[config.mk]
export PLATFORM = asap7
export DESIGN_NAME = regfile_wr_arbiter
export DESIGN_NICKNAME = d
export VERILOG_FILES = /design/src/rtl/regfile_wr_arbiter_pkg.sv /design/src/rtl/regfile_wr_arbiter_wr_fifo.sv /design/src/rtl/regfile_wr_arbiter.sv
export SDC_FILE = /design/constraint.sdc
export NUM_CORES = 1
export LEC_CHECK = 0
export ABC_AREA = 1
export BUFFER_PORTS_ARGS = -buffer_cell BUFx2_ASAP7_75t_R
export CORE_MARGIN = 2
export CORE_UTILIZATION = 60
export CORNER = BC
export CTS_CLUSTER_DIAMETER = 50
export DETAILED_ROUTE_END_ITERATION = 7
export GPL_TIMING_DRIVEN = 0
export PLACE_DENSITY_LB_ADDON = 0.15
export SKIP_CTS_REPAIR_TIMING = 1
export SLEW_MARGIN = 30
export SYNTH_ARGS = -nofsm -noshare
export SYNTH_HDL_FRONTEND = slang
export SYNTH_SLANG_ARGS = --single-unit
[constraint.sdc]
# times in ps, capacitances in fF
create_clock -name clk -period 820 [get_ports clk]
set_input_delay 82 -clock clk [delete_from_list [all_inputs] [get_ports clk]]
set_output_delay 82 -clock clk [all_outputs]
set_load 0.5 [all_outputs]
[src/rtl/regfile_wr_arbiter_pkg.sv]
// Shared widths, FIFO entry layout, stall FSM states and a register one-hot decoder
// for the regfile write-port arbiter.
package regfile_wr_arbiter_pkg;

    localparam int RF_AW   = 5;
    localparam int RF_DW   = 32;
    localparam int RF_REGS = 1 << RF_AW;

    typedef struct packed {
        logic             valid;
        logic [RF_AW-1:0] addr;
        logic [RF_DW-1:0] data;
    } rf_entry_t;

    typedef enum logic [1:0] {
        ST_IDLE    = 2'd0,
        ST_WAITING = 2'd1,
        ST_STALL   = 2'd2
    } arb_state_e;

    function automatic logic [RF_REGS-1:0] onehot(input logic [RF_AW-1:0] a);
        logic [RF_REGS-1:0] oh;
        oh    = '0;
        oh[a] = 1'b1;
        return oh;
    endfunction

endpackage

[src/rtl/regfile_wr_arbiter_wr_fifo.sv]
// LU result FIFO: DEPTH entries, head peek, and per-entry valid clear on a write-back
// address match so a younger write-back kills the older queued result.
module regfile_wr_arbiter_wr_fifo
    import regfile_wr_arbiter_pkg::*;
#(
    parameter int DEPTH = 4
) (
    input  logic                         clk,
    input  logic                         rst,
    input  logic                         push,
    input  logic [RF_AW-1:0]             push_addr,
    input  logic [RF_DW-1:0]             push_data,
    input  logic                         pop,
    input  logic                         clr_en,
    input  logic [RF_AW-1:0]             clr_addr,
    output rf_entry_t                    head,
    output logic                         empty,
    output logic                         full,
    output rf_entry_t                    entries [DEPTH],
    output logic [$clog2(DEPTH+1)-1:0]   clr_num
);

    localparam int PW = $clog2(DEPTH);
    localparam int CW = PW + 1;
    localparam int NW = $clog2(DEPTH + 1);

    rf_entry_t      mem_q [DEPTH];
    rf_entry_t      mem_d [DEPTH];
    logic [PW-1:0]  wr_q, wr_d, rd_q, rd_d;
    logic [CW-1:0]  cnt_q, cnt_d;

    // Clear first, then push: an entry written this cycle is never hit by this cycle's clear.
    always_comb begin
        mem_d   = mem_q;
        wr_d    = wr_q;
        rd_d    = rd_q;
        clr_num = '0;
        if (clr_en) begin
            for (int i = 0; i < DEPTH; i++) begin
                if (mem_q[i].valid && (mem_q[i].addr == clr_addr)) begin
                    mem_d[i].valid = 1'b0;
                    clr_num        = clr_num + NW'(1);
                end
            end
        end
        if (pop) begin
            mem_d[rd_q].valid = 1'b0;
            rd_d              = rd_q + PW'(1);
        end
        if (push) begin
            mem_d[wr_q] = '{valid: 1'b1, addr: push_addr, data: push_data};
            wr_d        = wr_q + PW'(1);
        end
        cnt_d = cnt_q + CW'(push) - CW'(pop);
    end

    always_ff @(posedge clk or negedge rst) begin
        if (!rst) begin
            mem_q <= '{default: '0};
            wr_q  <= '0;
            rd_q  <= '0;
            cnt_q <= '0;
        end else begin
            mem_q <= mem_d;
            wr_q  <= wr_d;
            rd_q  <= rd_d;
            cnt_q <= cnt_d;
        end
    end

    assign head    = mem_q[rd_q];
    assign empty   = (cnt_q == '0);
    assign full    = (cnt_q == CW'(DEPTH));
    assign entries = mem_q;

endmodule

[src/rtl/regfile_wr_arbiter.sv]
// Regfile write-port arbiter: write-back always wins, LU results queue and drain into idle
// port cycles; a starvation FSM raises a registered stall request to force a bubble.
module regfile_wr_arbiter
    import regfile_wr_arbiter_pkg::*;
#(
    parameter int DEPTH    = 4,
    parameter int MAX_WAIT = 8,
    parameter int AW       = RF_AW,
    parameter int DW       = RF_DW
) (
    input  logic              clk,
    input  logic              rst,
    input  logic              wb_we,
    input  logic [AW-1:0]     wb_waddr,
    input  logic [DW-1:0]     wb_wdata,
    input  logic              lu_valid,
    output logic              lu_ready,
    input  logic [AW-1:0]     lu_waddr,
    input  logic [DW-1:0]     lu_wdata,
    output logic              rf_we,
    output logic [AW-1:0]     rf_waddr,
    output logic [DW-1:0]     rf_wdata,
    output logic [2**AW-1:0]  pend_mask,
    output logic              stall_req,
    output logic [7:0]        cancel_cnt,
    output arb_state_e        dbg_state
);

    // LU handshake: a result transfers on any cycle with lu_valid && lu_ready; lu_ready is
    // !full of the current cycle (no pop-to-push bypass), and r0 results handshake but are dropped.

    localparam int WCW = $clog2(MAX_WAIT + 1);
    localparam logic [WCW-1:0] WAIT_LAST = WCW'(MAX_WAIT - 1);

    logic                         wb_active, head_valid, blocked;
    logic                         push, pop, empty, full;
    rf_entry_t                    head;
    rf_entry_t                    entries [DEPTH];
    logic [$clog2(DEPTH+1)-1:0]   clr_num;
    arb_state_e                   state_q, state_d;
    logic [WCW-1:0]               wait_q, wait_d;
    logic [7:0]                   cancel_q, cancel_d;
    logic [8:0]                   cancel_sum;

    assign wb_active  = rst && wb_we && (wb_waddr != '0);
    assign head_valid = !empty && head.valid;
    assign blocked    = head_valid && wb_active;
    assign lu_ready   = !full;
    assign push       = lu_valid && !full && (lu_waddr != '0);
    // A cancelled head pops even while write-back owns the port.
    assign pop        = !empty && !blocked;

    regfile_wr_arbiter_wr_fifo #(.DEPTH(DEPTH)) u_wr_fifo (
        .clk       (clk),
        .rst       (rst),
        .push      (push),
        .push_addr (lu_waddr),
        .push_data (lu_wdata),
        .pop       (pop),
        .clr_en    (wb_active),
        .clr_addr  (wb_waddr),
        .head      (head),
        .empty     (empty),
        .full      (full),
        .entries   (entries),
        .clr_num   (clr_num)
    );

    always_comb begin
        rf_we    = 1'b0;
        rf_waddr = '0;
        rf_wdata = '0;
        if (wb_active) begin
            rf_we    = 1'b1;
            rf_waddr = wb_waddr;
            rf_wdata = wb_wdata;
        end else if (head_valid) begin
            rf_we    = 1'b1;
            rf_waddr = head.addr;
            rf_wdata = head.data;
        end
    end

    always_comb begin
        pend_mask = '0;
        for (int i = 0; i < DEPTH; i++) begin
            if (entries[i].valid) pend_mask = pend_mask | onehot(entries[i].addr);
        end
    end

    always_comb begin
        state_d = state_q;
        wait_d  = '0;
        if (blocked) wait_d = (wait_q == WAIT_LAST) ? wait_q : wait_q + WCW'(1);
        case (state_q)
            ST_IDLE, ST_WAITING: begin
                if (blocked && (wait_q == WAIT_LAST)) state_d = ST_STALL;
                else if (blocked)                     state_d = ST_WAITING;
                else                                  state_d = ST_IDLE;
            end
            ST_STALL: if (!blocked) state_d = ST_IDLE;
            default:  state_d = ST_IDLE;
        endcase
        cancel_sum = {1'b0, cancel_q} + 9'(clr_num);
        cancel_d   = cancel_sum[8] ? 8'hFF : cancel_sum[7:0];
    end

    always_ff @(posedge clk or negedge rst) begin
        if (!rst) begin
            state_q  <= ST_IDLE;
            wait_q   <= '0;
            cancel_q <= '0;
        end else begin
            state_q  <= state_d;
            wait_q   <= wait_d;
            cancel_q <= cancel_d;
        end
    end

    assign stall_req  = (state_q == ST_STALL);
    assign cancel_cnt = cancel_q;
    assign dbg_state  = state_q;

endmodule

Word-level counts from Yosys, hierarchy flattened
Cells that the tools add are included.
{"block": "totals", "reg_bits": 173, "inputBits": 78, "output_inout_bits": 82, "word_cells": 132}
{"block": "classes", "add_sub_neg": 9, "magnitude_cmp": 12, "eq_ne": 10, "n_mux": 52, "bitwise_logic": 5, "reduce_logical": 26}
{"operator": "$bwmux W152", "n": 2}
{"operator": "$mux W152", "n": 2}
{"operator": "$mux W32", "n": 6}
{"operator": "$demux W38 S2", "n": 2}
{"operator": "$mux W38", "n": 4}
{"operator": "$or A32 B32 Y32", "n": 3}
{"operator": "$bmux W38 S2", "n": 1}
{"operator": "$lt A5 B6 Y1 const B", "n": 4}
{"operator": "$mux W3", "n": 7}
{"operator": "$demux W1 S5", "n": 4}
{"operator": "$eq A5 B5 Y1", "n": 4}
{"operator": "$ge A5 B1 Y1 const B", "n": 4}
{"operator": "$logic_and A1 B1 Y1", "n": 18}
{"operator": "$mux W1", "n": 16}
{"operator": "$mux W5", "n": 2}
{"operator": "$reduce_bool A5 Y1", "n": 2}
{"operator": "$add A3 B1 Y3 const B", "n": 3}
{"operator": "$add A8 B3 Y9", "n": 1}
{"operator": "$mux W4", "n": 2}
{"operator": "$mux W8", "n": 1}
{"operator": "$ge A3 B3 Y1 const B", "n": 2}
{"operator": "$lt A3 B1 Y1 const B", "n": 2}
{"operator": "$not A2 Y3", "n": 2}
{"operator": "$add A2 B1 Y2 const B", "n": 2}
{"operator": "other kinds (14)", "n": 18}

Depth between registers and ports, before layout
Gate-level depths: netlist (run 1).
{"block": "logic_depth", "depth_word": 15, "ltp_mapped": 16, "ltp_nobuf": 15}

Cells and area by module
A second synthesis (run 1) with hierarchy kept.
{"block": "hier_totals", "hier_cells": 1254, "area_unflattened_um2": 162.436}
{"module": "regfile_wr_arbiter_wr_fifo", "n_inst": 1, "cells_per_inst": 857, "area_each_um2": 121.699}
{"module": "regfile_wr_arbiter", "n_inst": 1, "cells_per_inst": 397, "area_each_um2": 40.737}

Worst setup path before layout (run 1)
Ideal clock, no wire load.
{"block": "synth_path", "path_kind": "input-to-reg", "startpoint": "input wb_waddr[0]", "endpoint": "register cancel_q[1], in the netlist cancel_cnt[1]", "t_arrival_ps": 318.8, "setup_slack_ps": 485.9, "path_stages": 15, "path_buffers": 1, "path_cell_list": "XNOR2x2 NOR2x1 INVx1 NOR3x2 NOR2x1 OAI21x1 AOI21x1 OAI21x1 NOR2x2 FAx1 OAI21x1 NAND2x2 OR3x1 BUFx6f NAND2x2"}
{"block": "synth_between", "elab_chain_len": 15, "word_cells_on_any_way": 23, "cone_classes": "add/sub (4); eq/ne (4); mux (9); reduce/logical (6)"}
{"element": "start, declared", "line_no": "regfile_wr_arbiter.sv:14", "rtl": "input logic [AW-1:0] wb_waddr,"}
{"element": "$eq A5 B5 Y1", "line_no": "regfile_wr_arbiter_wr_fifo.sv:40", "rtl": "if (mem_q[i].valid && (mem_q[i].addr == clr_addr)) begin"}
{"element": "$logic_and A1 B1 Y1", "line_no": "regfile_wr_arbiter_wr_fifo.sv:40"}
{"element": "$mux W1", "line_no": "regfile_wr_arbiter_wr_fifo.sv:40"}
{"element": "$mux W3", "line_no": "regfile_wr_arbiter_wr_fifo.sv:38", "rtl": "if (clr_en) begin"}
{"element": "$add A3 B1 Y3", "line_no": "regfile_wr_arbiter_wr_fifo.sv:42", "rtl": "clr_num = clr_num + NW'(1);"}
{"element": "$mux W3", "line_no": "regfile_wr_arbiter_wr_fifo.sv:40"}
{"element": "$mux W3", "line_no": "regfile_wr_arbiter_wr_fifo.sv:38"}
{"element": "$add A3 B1 Y3", "line_no": "regfile_wr_arbiter_wr_fifo.sv:42"}
{"element": "$mux W3", "line_no": "regfile_wr_arbiter_wr_fifo.sv:40"}
{"element": "$mux W3", "line_no": "regfile_wr_arbiter_wr_fifo.sv:38"}
{"element": "$add A3 B1 Y3", "line_no": "regfile_wr_arbiter_wr_fifo.sv:42"}
{"element": "$mux W3", "line_no": "regfile_wr_arbiter_wr_fifo.sv:40"}
{"element": "$mux W3 *", "line_no": "regfile_wr_arbiter_wr_fifo.sv:38"}
{"element": "$add A8 B3 Y9 *", "line_no": "regfile_wr_arbiter.sv:104", "rtl": "cancel_sum = {1'b0, cancel_q} + 9'(clr_num);"}
{"element": "$mux W8 *", "line_no": "regfile_wr_arbiter.sv:105", "rtl": "cancel_d = cancel_sum[8] ? 8'hFF : cancel_sum[7:0];"}
{"element": "named net cancel_d[1]", "line_no": "regfile_wr_arbiter.sv:42", "rtl": "logic [7:0] cancel_q, cancel_d;"}
{"element": "end signal, assigned", "line_no": "regfile_wr_arbiter.sv:116", "rtl": "cancel_q <= cancel_d;"}
{"element": "end, declared", "line_no": "regfile_wr_arbiter.sv:42"}
The timed path passes the listed nets; every way through them passes the cells marked *. The select of a mux whose other input is x is not followed.
A chain may end at the register's enable or synchronous reset.

Final worst setup path (run 1)
{"block": "layout_path", "startpoint": "input rst", "endpoint": "output rf_wdata[5]"}
{"block": "layout_between", "elab_chain_len": 3}
{"element": "start, declared", "line_no": "regfile_wr_arbiter.sv:12", "rtl": "input logic rst,"}
{"element": "$logic_and A1 B1 Y1 (2 in a row)", "line_no": "regfile_wr_arbiter.sv:45", "rtl": "assign wb_active = rst && wb_we && (wb_waddr != '0);"}
{"element": "$mux W32", "line_no": "regfile_wr_arbiter.sv:73", "rtl": "if (wb_active) begin"}
{"element": "end, declared", "line_no": "regfile_wr_arbiter.sv:22", "rtl": "output logic [DW-1:0] rf_wdata,"}
No other way between the ends.

==> results of run 1 <==
## area by class of cell
class,count,area (µm²)
buffer,72,5.715
clock buffer,20,3.907
clock inverter,11,2.216
fill,1355,66.63
inverter,185,8.150
multi-input combinational,685,74.88
sequential,173,65.58
tap,116,3.383
tie,173,7.567
timing repair buffer,161,12.28
## worst paths after layout
check | slack [ps] | to
max | 366 | rf_wdata[5]
min | 18 | u_wr_fifo.entries[40]
max reg2reg | 485 | cancel_cnt[0]
min reg2reg | 48 | u_wr_fifo.entries[2]
max in group asynchronous | 707 | cancel_cnt[1]
min in group clk | 33 | u_wr_fifo.entries[117]
## cell families after synthesis
group	after synthesis	share of synthesized area, %
AOI/OAI and AO/OA	371	28.18
and+or+nand+nor	284	17.12
buffers and inverters	257	8.982
DFF	173	42.48
xor gates and xnor gates	28	2.937
adders and majority gates	2	0.2645
other	1	0.02833
## flip-flops by register name, summed over array words and instances (netlist names)
register	flops
cancel_cnt	8
dbg_state	2
u_wr_fifo.cnt_q	3
u_wr_fifo.entries	152
u_wr_fifo.rd_q	2
u_wr_fifo.wr_q	2
wait_q	4
## layer usage
| metal | global-route usage [%] | wire length [µm] | vias to the layer above |
|---|---|---|---|
| M7 | 0 | 0 | - |
| M6 | 0 | 0 | 0 |
| M5 | 3.378 | 166 | 0 |
| M4 | 4.474 | 725 | 144 |
| M3 | 26.19 | 2144 | 1275 |
| M2 | 26.93 | 1236 | 6751 |
| M1 | - | - | 4403 |
## cell usage after synthesis (6+ instances only)
master / n / share of area [%]
AND2x2: 7 / 0.40
AND3x1: 130 / 7.4
AOI21x1: 13 / 0.98
NAND2x1: 90 / 5.1
BUFx6f: 6 / 0.57
AO22x1: 106 / 9.0
INVx1: 182 / 5.2
OAI21x1: 19 / 1.4
AO221x1: 72 / 6.8
AO21x1: 79 / 4.5
XNOR2x2: 10 / 1.0
XOR2x2: 15 / 1.6
DFFASRHQNx1: 173 / 42
OA21x2: 76 / 5.0
NOR2x1: 32 / 1.8
BUFx2: 64 / 3.0
## power breakdown
group	internal [mW]	leakage, nW	switching (mW)
clock	0.144	4.64	0.135
sequential	0.517	20.3	0.0947
combinational	0.487	64.5	0.539
## critical path, delay by kind of cell
| kind | cells | cell delay [ps] |
|---|---|---|
| simple gates | 2 | 56 |
| buf+inv | 6 | 154 |
| compound gates | 1 | 26 |
==> impl_results.md, run 1 <==
- Tmin final: 454.4 ps
- Worst-path maximum fanout: 69
- H-tree Lvls: 4
- Fin Hold WS: 18.50 ps
- Sequential-to-total area share from yosys stat: 42.48%
- Worst-Margin Slew: 100.7 ps
- PnR Total Power: 1.916 mW
- Layout cell share with drive strength beyond 1: 26.49%
- Final Hold Viols: 0
- Setup tns final: 0 ps
- Root Buffer: BUFx4
- Number of port buffers: 159
- Power density cells: 10430 nW/µm²
- Yosys warning count: 1
- Final worst-path cycle share: 55.41%
- Nets: 1548
- Final worst setup slack: 365.6 ps
- Cell Area, Synth: 154.4 µm²
- Worst setup path startpoint: rst
- Die area: 401.6 µm²
- Largest net degree at the start of global routing: 70
- CORE AREA: 250.3 µm²
- Mapped Avg Cell Area: 0.1383 µm²
- Placed cell areas: 177.6 µm²
- Number of CTS-inserted buffers: 17
- TritonCTS clock tree: built
- Ports: 160
- Worst slew margin: 68.52%
- Max Fclk: 2201 MHz
- Total track usage: 12.49%
- RD Place Congestion: 0.6171
- First DRT Iteration DRCs: 394
- First-pass GRT wire length: 6.389 mm
- DRT Pass-1 Iters: 4
- Commonest cells after routing, fill and taps aside: BUFx2 (223), INVx1 (182), DFFASRHQNx1 (173), TIEHIx1 (173), AND3x1 (130)
- Vias/cell: 7.878
- Crit-path most repeated cell: BUFx2
- Worst setup EP type: output pin
- Drt drc: 0
- Max incr delay on CP: 36 ps
- Post-DP HPWL: 3.121 mm
- Commonest non-fill, non-tap cell in the layout: BUFx2
- DIE WIDTH: 20.04 µm
- Area growth, synth to finish: 18.98%
- Inst Count DP: 1565
- Final Slew Violations: 0
- Vias in the first global route: 11.20k
- Main synth FF type: DFFASRHQNx1
- Worst EP arrival: 372 ps
- Diode count: 0
- Final Skew: 3.967 ps
- Final Util: 73.38%
- WS Path Type: primary input to output pin
- R2R Path Start: u_wr_fifo.entries[74]
- Vias: 12.57k
- Num rows: 58
- Worst-path cell chain: BUFx5, BUFx16f, AND3x1, BUFx2, INVx1, AND2x2, BUFx2, AO22x1, BUFx2
- VDD IR max: 3.715 mV
- CTS clock-pin slew for the worst setup and hold paths: 16 ps
- Worst min path class: primary input to async pin
- WL final: 4.273 mm
- Die height: 20.04 µm
- Number of max-cap violations: 0
- Placement Setup Slack: 394.0 ps
- Final setup violation count: 0
- Pleak: 89.45 nW
- Number of clock sinks: 173
- Grt total ovfl: 0
- WL per Instance: 2.677 µm
- Worst path required time: 738 ps
- Crit start category: primary input
- Max Buffers Root-to-Sink: 2
- Antenna violation net count after detailed routing: 0
- Async SR Flop Fraction: 100.0%
- Final std cells w/o fill: 1596
- Slowest CP cell: BUFx16f
- R2R depth: 16
- Yosys cell types: 35
- Post-Syn Instances: 1116
- Initial Utilization: 61.67%
- Finished Cell Area: 183.7 µm²
- Clock Latency Late Sink: 65 ps
- Outcome: complete, no violations
- #FFs+latches synth: 173
- RSZ-0062 raised after global routing: no
Note: power is estimated with default switching activity, not from simulation.
==> run 2, diff against run 1 <==
ABC_AREA = 0   (was 1)
CORE_UTILIZATION = 53   (was 60)
clock period = 380 ps   (was 820 ps; I/O delays follow)
==> run 2 against run 1 <==
Sequential share of layout area fell by 1.7 points. Final area is 5.0% higher. Combinational power grew 140%. Sequential power up 120%.
==> impl_results.md, run 2 <==
- Max Fclk: 2904 MHz
- Vias/cell: 7.756
- Yosys warning count: 1
- Crit path max-delay family: simple AND/OR/NAND/NOR gates
- R2R depth: 11
- First DRT Iteration DRCs: 413
- Setup tns final: 0 ps
- Number of clock sinks: 173
- Number of CTS-inserted buffers: 17
- Die area: 456.5 µm²
- R2R Path Start: u_wr_fifo.entries[70]
- Finished Cell Area: 192.9 µm²
- RSZ-0062 raised after global routing: no
- Grt total ovfl: 0
- Most used routing layer: M2
- Post-synth top area share: 41.03%
- Worst setup EP type: flip-flop
- Power density cells: 23220 nW/µm²
- H-tree Lvls: 4
- Fill cells: 1645
- Worst reg2reg setup slack: 36 ps
- Ports: 160
- DIE WIDTH: 21.37 µm
- WS Path Type: flip-flop to flip-flop
- Worst-path maximum fanout: 6
- Commonest cells post-synth: AO21x1 (181), DFFASRHQNx1 (173), OA211x2 (121)
- WL per Instance: 2.704 µm
- Die height: 21.37 µm
- CP Depth: 11
- Hold endpoint: u_wr_fifo.entries[49]
- R2R Path End: cancel_cnt[6]
- M3 usage: 25.42%
- Largest net degree at the start of global routing: 61
- Cell Area, Synth: 159.8 µm²
- #FFs+latches synth: 173
- Critical path buffer and inverter count: 1
- Async SR Flop Fraction: 100.0%
- Cell taking the most area after synthesis: DFFASRHQNx1
- Root Buffer: BUFx4
- Max incr delay on CP: 61 ps
- Worst EP arrival: 395 ps
- Diode count: 0
- WL final: 4.635 mm
- Flip-flop and latch area: 65.58 µm²
- Final Skew: 7.786 ps
- M2 Use GR: 25.96%
- Final Hold Viols: 0
- First-pass GRT wire length: 6.738 mm
- Multi-input gate area: 82.13 µm²
- Worst slew margin: 54.63%
- Area growth, synth to finish: 20.70%
- Post-DP HPWL: 3.365 mm
- Most frequent cell after synthesis: AO21x1
- Outcome: complete, no violations
- Final Util: 65.63%
- Antenna violation net count after detailed routing: 0
- Synth top area cells: DFFASRHQNx1 (41%), AO21x1 (9.9%), OA211x2 (8.8%)
- Number of max-cap violations: 0
- Clock Latency Late Sink: 67 ps
- Final worst setup slack: 35.62 ps
- Initial Utilization: 54.37%
- Worst min path class: primary input to flip-flop
- Tmin final: 344.4 ps
- Hold path cells: 3
- Layout cell share with drive strength beyond 1: 39.11%
- Number of port buffers: 157
- Final worst-path cycle share: 90.63%
- Vias in the first global route: 11.50k
- Drt drc: 0
- Vias: 13.29k
- DRT Pass-1 Iters: 6
- M4 Usage GRT: 3.421%
- VDD IR max: 7.756 mV
- Worst-path cell chain: XNOR2x1, OR5x2, OA211x2, OA211x2, OA211x2, BUFx6f, FAx1, MAJx2, OR2x2, OR4x1, AND2x2
- Worst path required time: 431 ps
- Largest register FFs: 152
- Pleak: 103.3 nW
- Final setup violation count: 0
- Slowest CP cell: DFFASRHQNx1
- Crit start category: flip-flop
- Placement Setup Slack: 35.07 ps
- CORE AREA: 293.9 µm²
- Fin Hold WS: 1.392 ps
- Worst-Margin Slew: 145.2 ps
- Placed cell areas: 183.5 µm²
- Final Slew Violations: 0
- Num rows: 63
- Sequential-to-total area share from yosys stat: 41.03%
- Hold path start: lu_wdata[11]
- Mapped Avg Cell Area: 0.1366 µm²
- Nets: 1655
- Max Buffers Root-to-Sink: 2
- Commonest non-fill, non-tap cell in the layout: BUFx2
- Main synth FF type: DFFASRHQNx1
- Commonest cells after routing, fill and taps aside: BUFx2 (286), AO21x1 (181), DFFASRHQNx1 (173), TIEHIx1 (173), OA211x2 (121)
- Total track usage: 11.84%
- Yosys cell types: 43
- Crit-path most repeated cell: OA211x2
- RD Place Congestion: 0.5854
- CTS clock-pin slew for the worst setup and hold paths: 15 ps
- TritonCTS clock tree: built
- Post-Syn Instances: 1170
run 2: changes by cell type after synthesis, sizes merged, moves of 17 or more:
cell / before / now
AO21: 79 / 181
NOR2: 34 / 72
AND2: 7 / 87
AND3: 130 / 56
AO22: 106 / 33
AO221: 72 / 35
OA211: 3 / 121
BUF: 72 / 89
OA21: 76 / 19
INV: 185 / 109
run 2: cell families (layout without fill, tap and decap cells):
group	after synthesis	in the layout	synth area share [%]
compound gates	405	405	27.39
xor+xnor	38	38	3.904
fa+ha+maj	5	5	0.5017
buf+inv	198	444	7.553
flops	173	173	41.03
other cells	1	173	0.02737
simple gates	350	350	19.59
run 2: final cells by class:
cell class / instances / share of cell area, %
Timing Repair Buffer: 214 / 8.495
Buffer: 89 / 3.779
Tap cell: 126 / 1.905
Clock buffer: 22 / 2.260
Sequential cell: 173 / 34.00
Inverter: 109 / 2.479
Multi-Input combinational cell: 798 / 42.57
Clock inverter: 10 / 0.5895
Tie cell: 173 / 3.923
run 2: how the worst max path moves through the flow:
stage	from	to	slack (ps)
floorplan	u_wr_fifo.entries[70]	cancel_cnt[6]	56
global placement	rst	cancel_cnt[6]	-125
detailed placement	wb_waddr[0]	cancel_cnt[6]	35
CTS	u_wr_fifo.entries[70]	cancel_cnt[6]	37
global route	u_wr_fifo.entries[111]	cancel_cnt[6]	29
finish	u_wr_fifo.entries[70]	cancel_cnt[6]	36
run 2: report_power, final:
part	leakage (nW)	switching [mW]	internal (mW)
Clock	4.83	0.280	0.337
Sequential	19.8	0.225	1.12
Combinational	78.7	1.24	1.28
Total	103	1.74	2.74
run 2: metal layers:
metal	part of all wire [%]	wire [µm]
M4	14	644
M2	32	1491
M3	51	2369
M6	0.043	2
M7	0	0
M5	2.8	128
run 2: through the flow:
stage | total power [mW] | instances
after floorplan | 3.313 | 1342
after global placement | 3.811 | 1625
after detailed placement | 3.833 | 1628
after CTS | 4.443 | 1660
after global routing | 4.602 | 1714
final | 4.478 | 1714
run 2: tightest hold or removal path: cells and delay by family:
kind	cells	cell delay, ps
AO/OA/AOI/OAI	1	16
buffers and inverters	2	25
==> run 3, diff against run 2 <==
ABC_AREA = 1   (was 0)
==> run 3 against run 2 <==
Worst hold slack got worse by 0.41 ps. Critical path depth down 4. Core utilization increased by 0.73 points.
==> impl_results.md, run 3 (synthesized netlist as in run 1, its figures left out) <==
- Critical path buffer and inverter count: 3
- Num rows: 62
- Clock Latency Late Sink: 64 ps
- Worst-path maximum fanout: 10
- Antenna violation net count after detailed routing: 0
- Vias: 12.90k
- Vias/cell: 7.782
- PnR Total Power: 4.175 mW
- Worst-Margin Slew: 129.3 ps
- Die height: 21.07 µm
- Ports: 160
- Largest register FFs: 152
- Slowest CP cell: DFFASRHQNx1
- Max Fclk: 2934 MHz
- Total track usage: 11.94%
- Final Hold Viols: 0
- Power density cells: 22090 nW/µm²
- Worst-path cell chain: INVx1, AO22x1, OA21x2, AND2x2, BUFx2, AO22x1, BUFx2
- Worst setup EP type: output pin
- Die area: 443.8 µm²
- Commonest non-fill, non-tap cell in the layout: BUFx2
- Final Slew Violations: 0
- Placed cell areas: 177.8 µm²
- Vias in the first global route: 10.96k
- Area growth, synth to finish: 22.40%
- DRT Pass-1 Iters: 4
- Nets: 1601
- Worst path required time: 342 ps
- WL final: 4.513 mm
- Pleak: 92.01 nW
- Routed M2 length: 1.423 mm
- Number of CTS-inserted buffers: 17
- Inst Count DP: 1573
- Fin Hold WS: 0.9792 ps
- Max Buffers Root-to-Sink: 2
- Number of max-cap violations: 0
- Grt total ovfl: 0
- Commonest cells after routing, fill and taps aside: BUFx2 (275), INVx1 (182), DFFASRHQNx1 (173), TIEHIx1 (173), AND3x1 (130)
- M4 routed wirelength: 701 µm
- CTS clock-pin slew for the worst setup and hold paths: 17 ps
- R2R depth: 15
- Crit start category: flip-flop
- Number of clock sinks: 173
- Hold path cells: 3
- Max incr delay on CP: 55 ps
- Largest net degree at the start of global routing: 70
- H-tree Lvls: 4
- Diode count: 0
- TritonCTS clock tree: built
- Crit path max-delay family: buffers and inverters
- Post-DP HPWL: 3.225 mm
- WL M3: 2.223 mm
- RSZ-0062 raised after global routing: no
- First DRT Iteration DRCs: 327
- Final Util: 66.36%
- Worst EP arrival: 303 ps
- Finished Cell Area: 189.0 µm²
- Drt drc: 0
- Initial Utilization: 54.21%
- CORE AREA: 284.7 µm²
- First-pass GRT wire length: 6.484 mm
- Root Buffer: BUFx4
- Worst slew margin: 59.58%
- Layout cell share with drive strength beyond 1: 29.07%
- Setup tns final: 0 ps
- WS Path Type: flip-flop to output pin
- Final worst setup slack: 39.15 ps
- RD Place Congestion: 0.5980
- WL per Instance: 2.722 µm
- Final worst-path cycle share: 89.70%
- VDD IR max: 7.279 mV
- Final std cells w/o fill: 1658
- Final setup violation count: 0
- Fill cells: 1632
- Final Skew: 3.926 ps
- Number of port buffers: 159
- Placement Setup Slack: 48.28 ps
- DIE WIDTH: 21.07 µm
- Outcome: complete, no violations
- CP Depth: 7
- Worst min path class: primary input to flip-flop
- Tmin final: 340.8 ps
## run 3: metal layers
layer	GRT usage [%]	share of wire, %	vias up
M7	0	0	-
M6	0	0	0
M5	3.219	3.6	2
M4	4.103	16	129
M3	24.29	49	1244
M2	26.66	32	7018
M1	-	-	4510
## run 3: cell type report
class,count,area (µm²),area share (%)
clock inverters,14,3.762,1.991
multi-input cells,685,74.88,39.63
well taps,124,3.616,1.914
repair buffers,214,16.14,8.542
clock buffers,18,3.543,1.875
flip-flops and latches,173,65.58,34.71
inverters,185,8.150,4.313
plain buffers,72,5.715,3.025
tie cells,173,7.567,4.005
## run 3: final timing paths
| path | start | end | slack [ps] |
|---|---|---|---|
| worst max-delay path | u_wr_fifo.entries[151] | rf_wdata[14] | 39 |
| worst min-delay path | lu_wdata[18] | u_wr_fifo.entries[132] | 1 |
| worst max register to register | u_wr_fifo.entries[71] | cancel_cnt[1] | 49 |
| worst min register to register | u_wr_fifo.entries[76] | u_wr_fifo.entries[76] | 47 |
| max in group asynchronous | rst | u_wr_fifo.entries[68] | 292 |
| min in group asynchronous | rst | u_wr_fifo.entries[128] | 10 |
## run 3: report_power, final
part | internal [mW] | total [mW] | switching [mW]
sequential | 1.11 | 1.32 | 0.204
combinational | 1.06 | 2.23 | 1.17
clock | 0.300 | 0.626 | 0.326
## run 3: worst min-delay path, cell delays in order
cell and delay, ps:
BUFx2 11, BUFx2 15, OA21x2 17
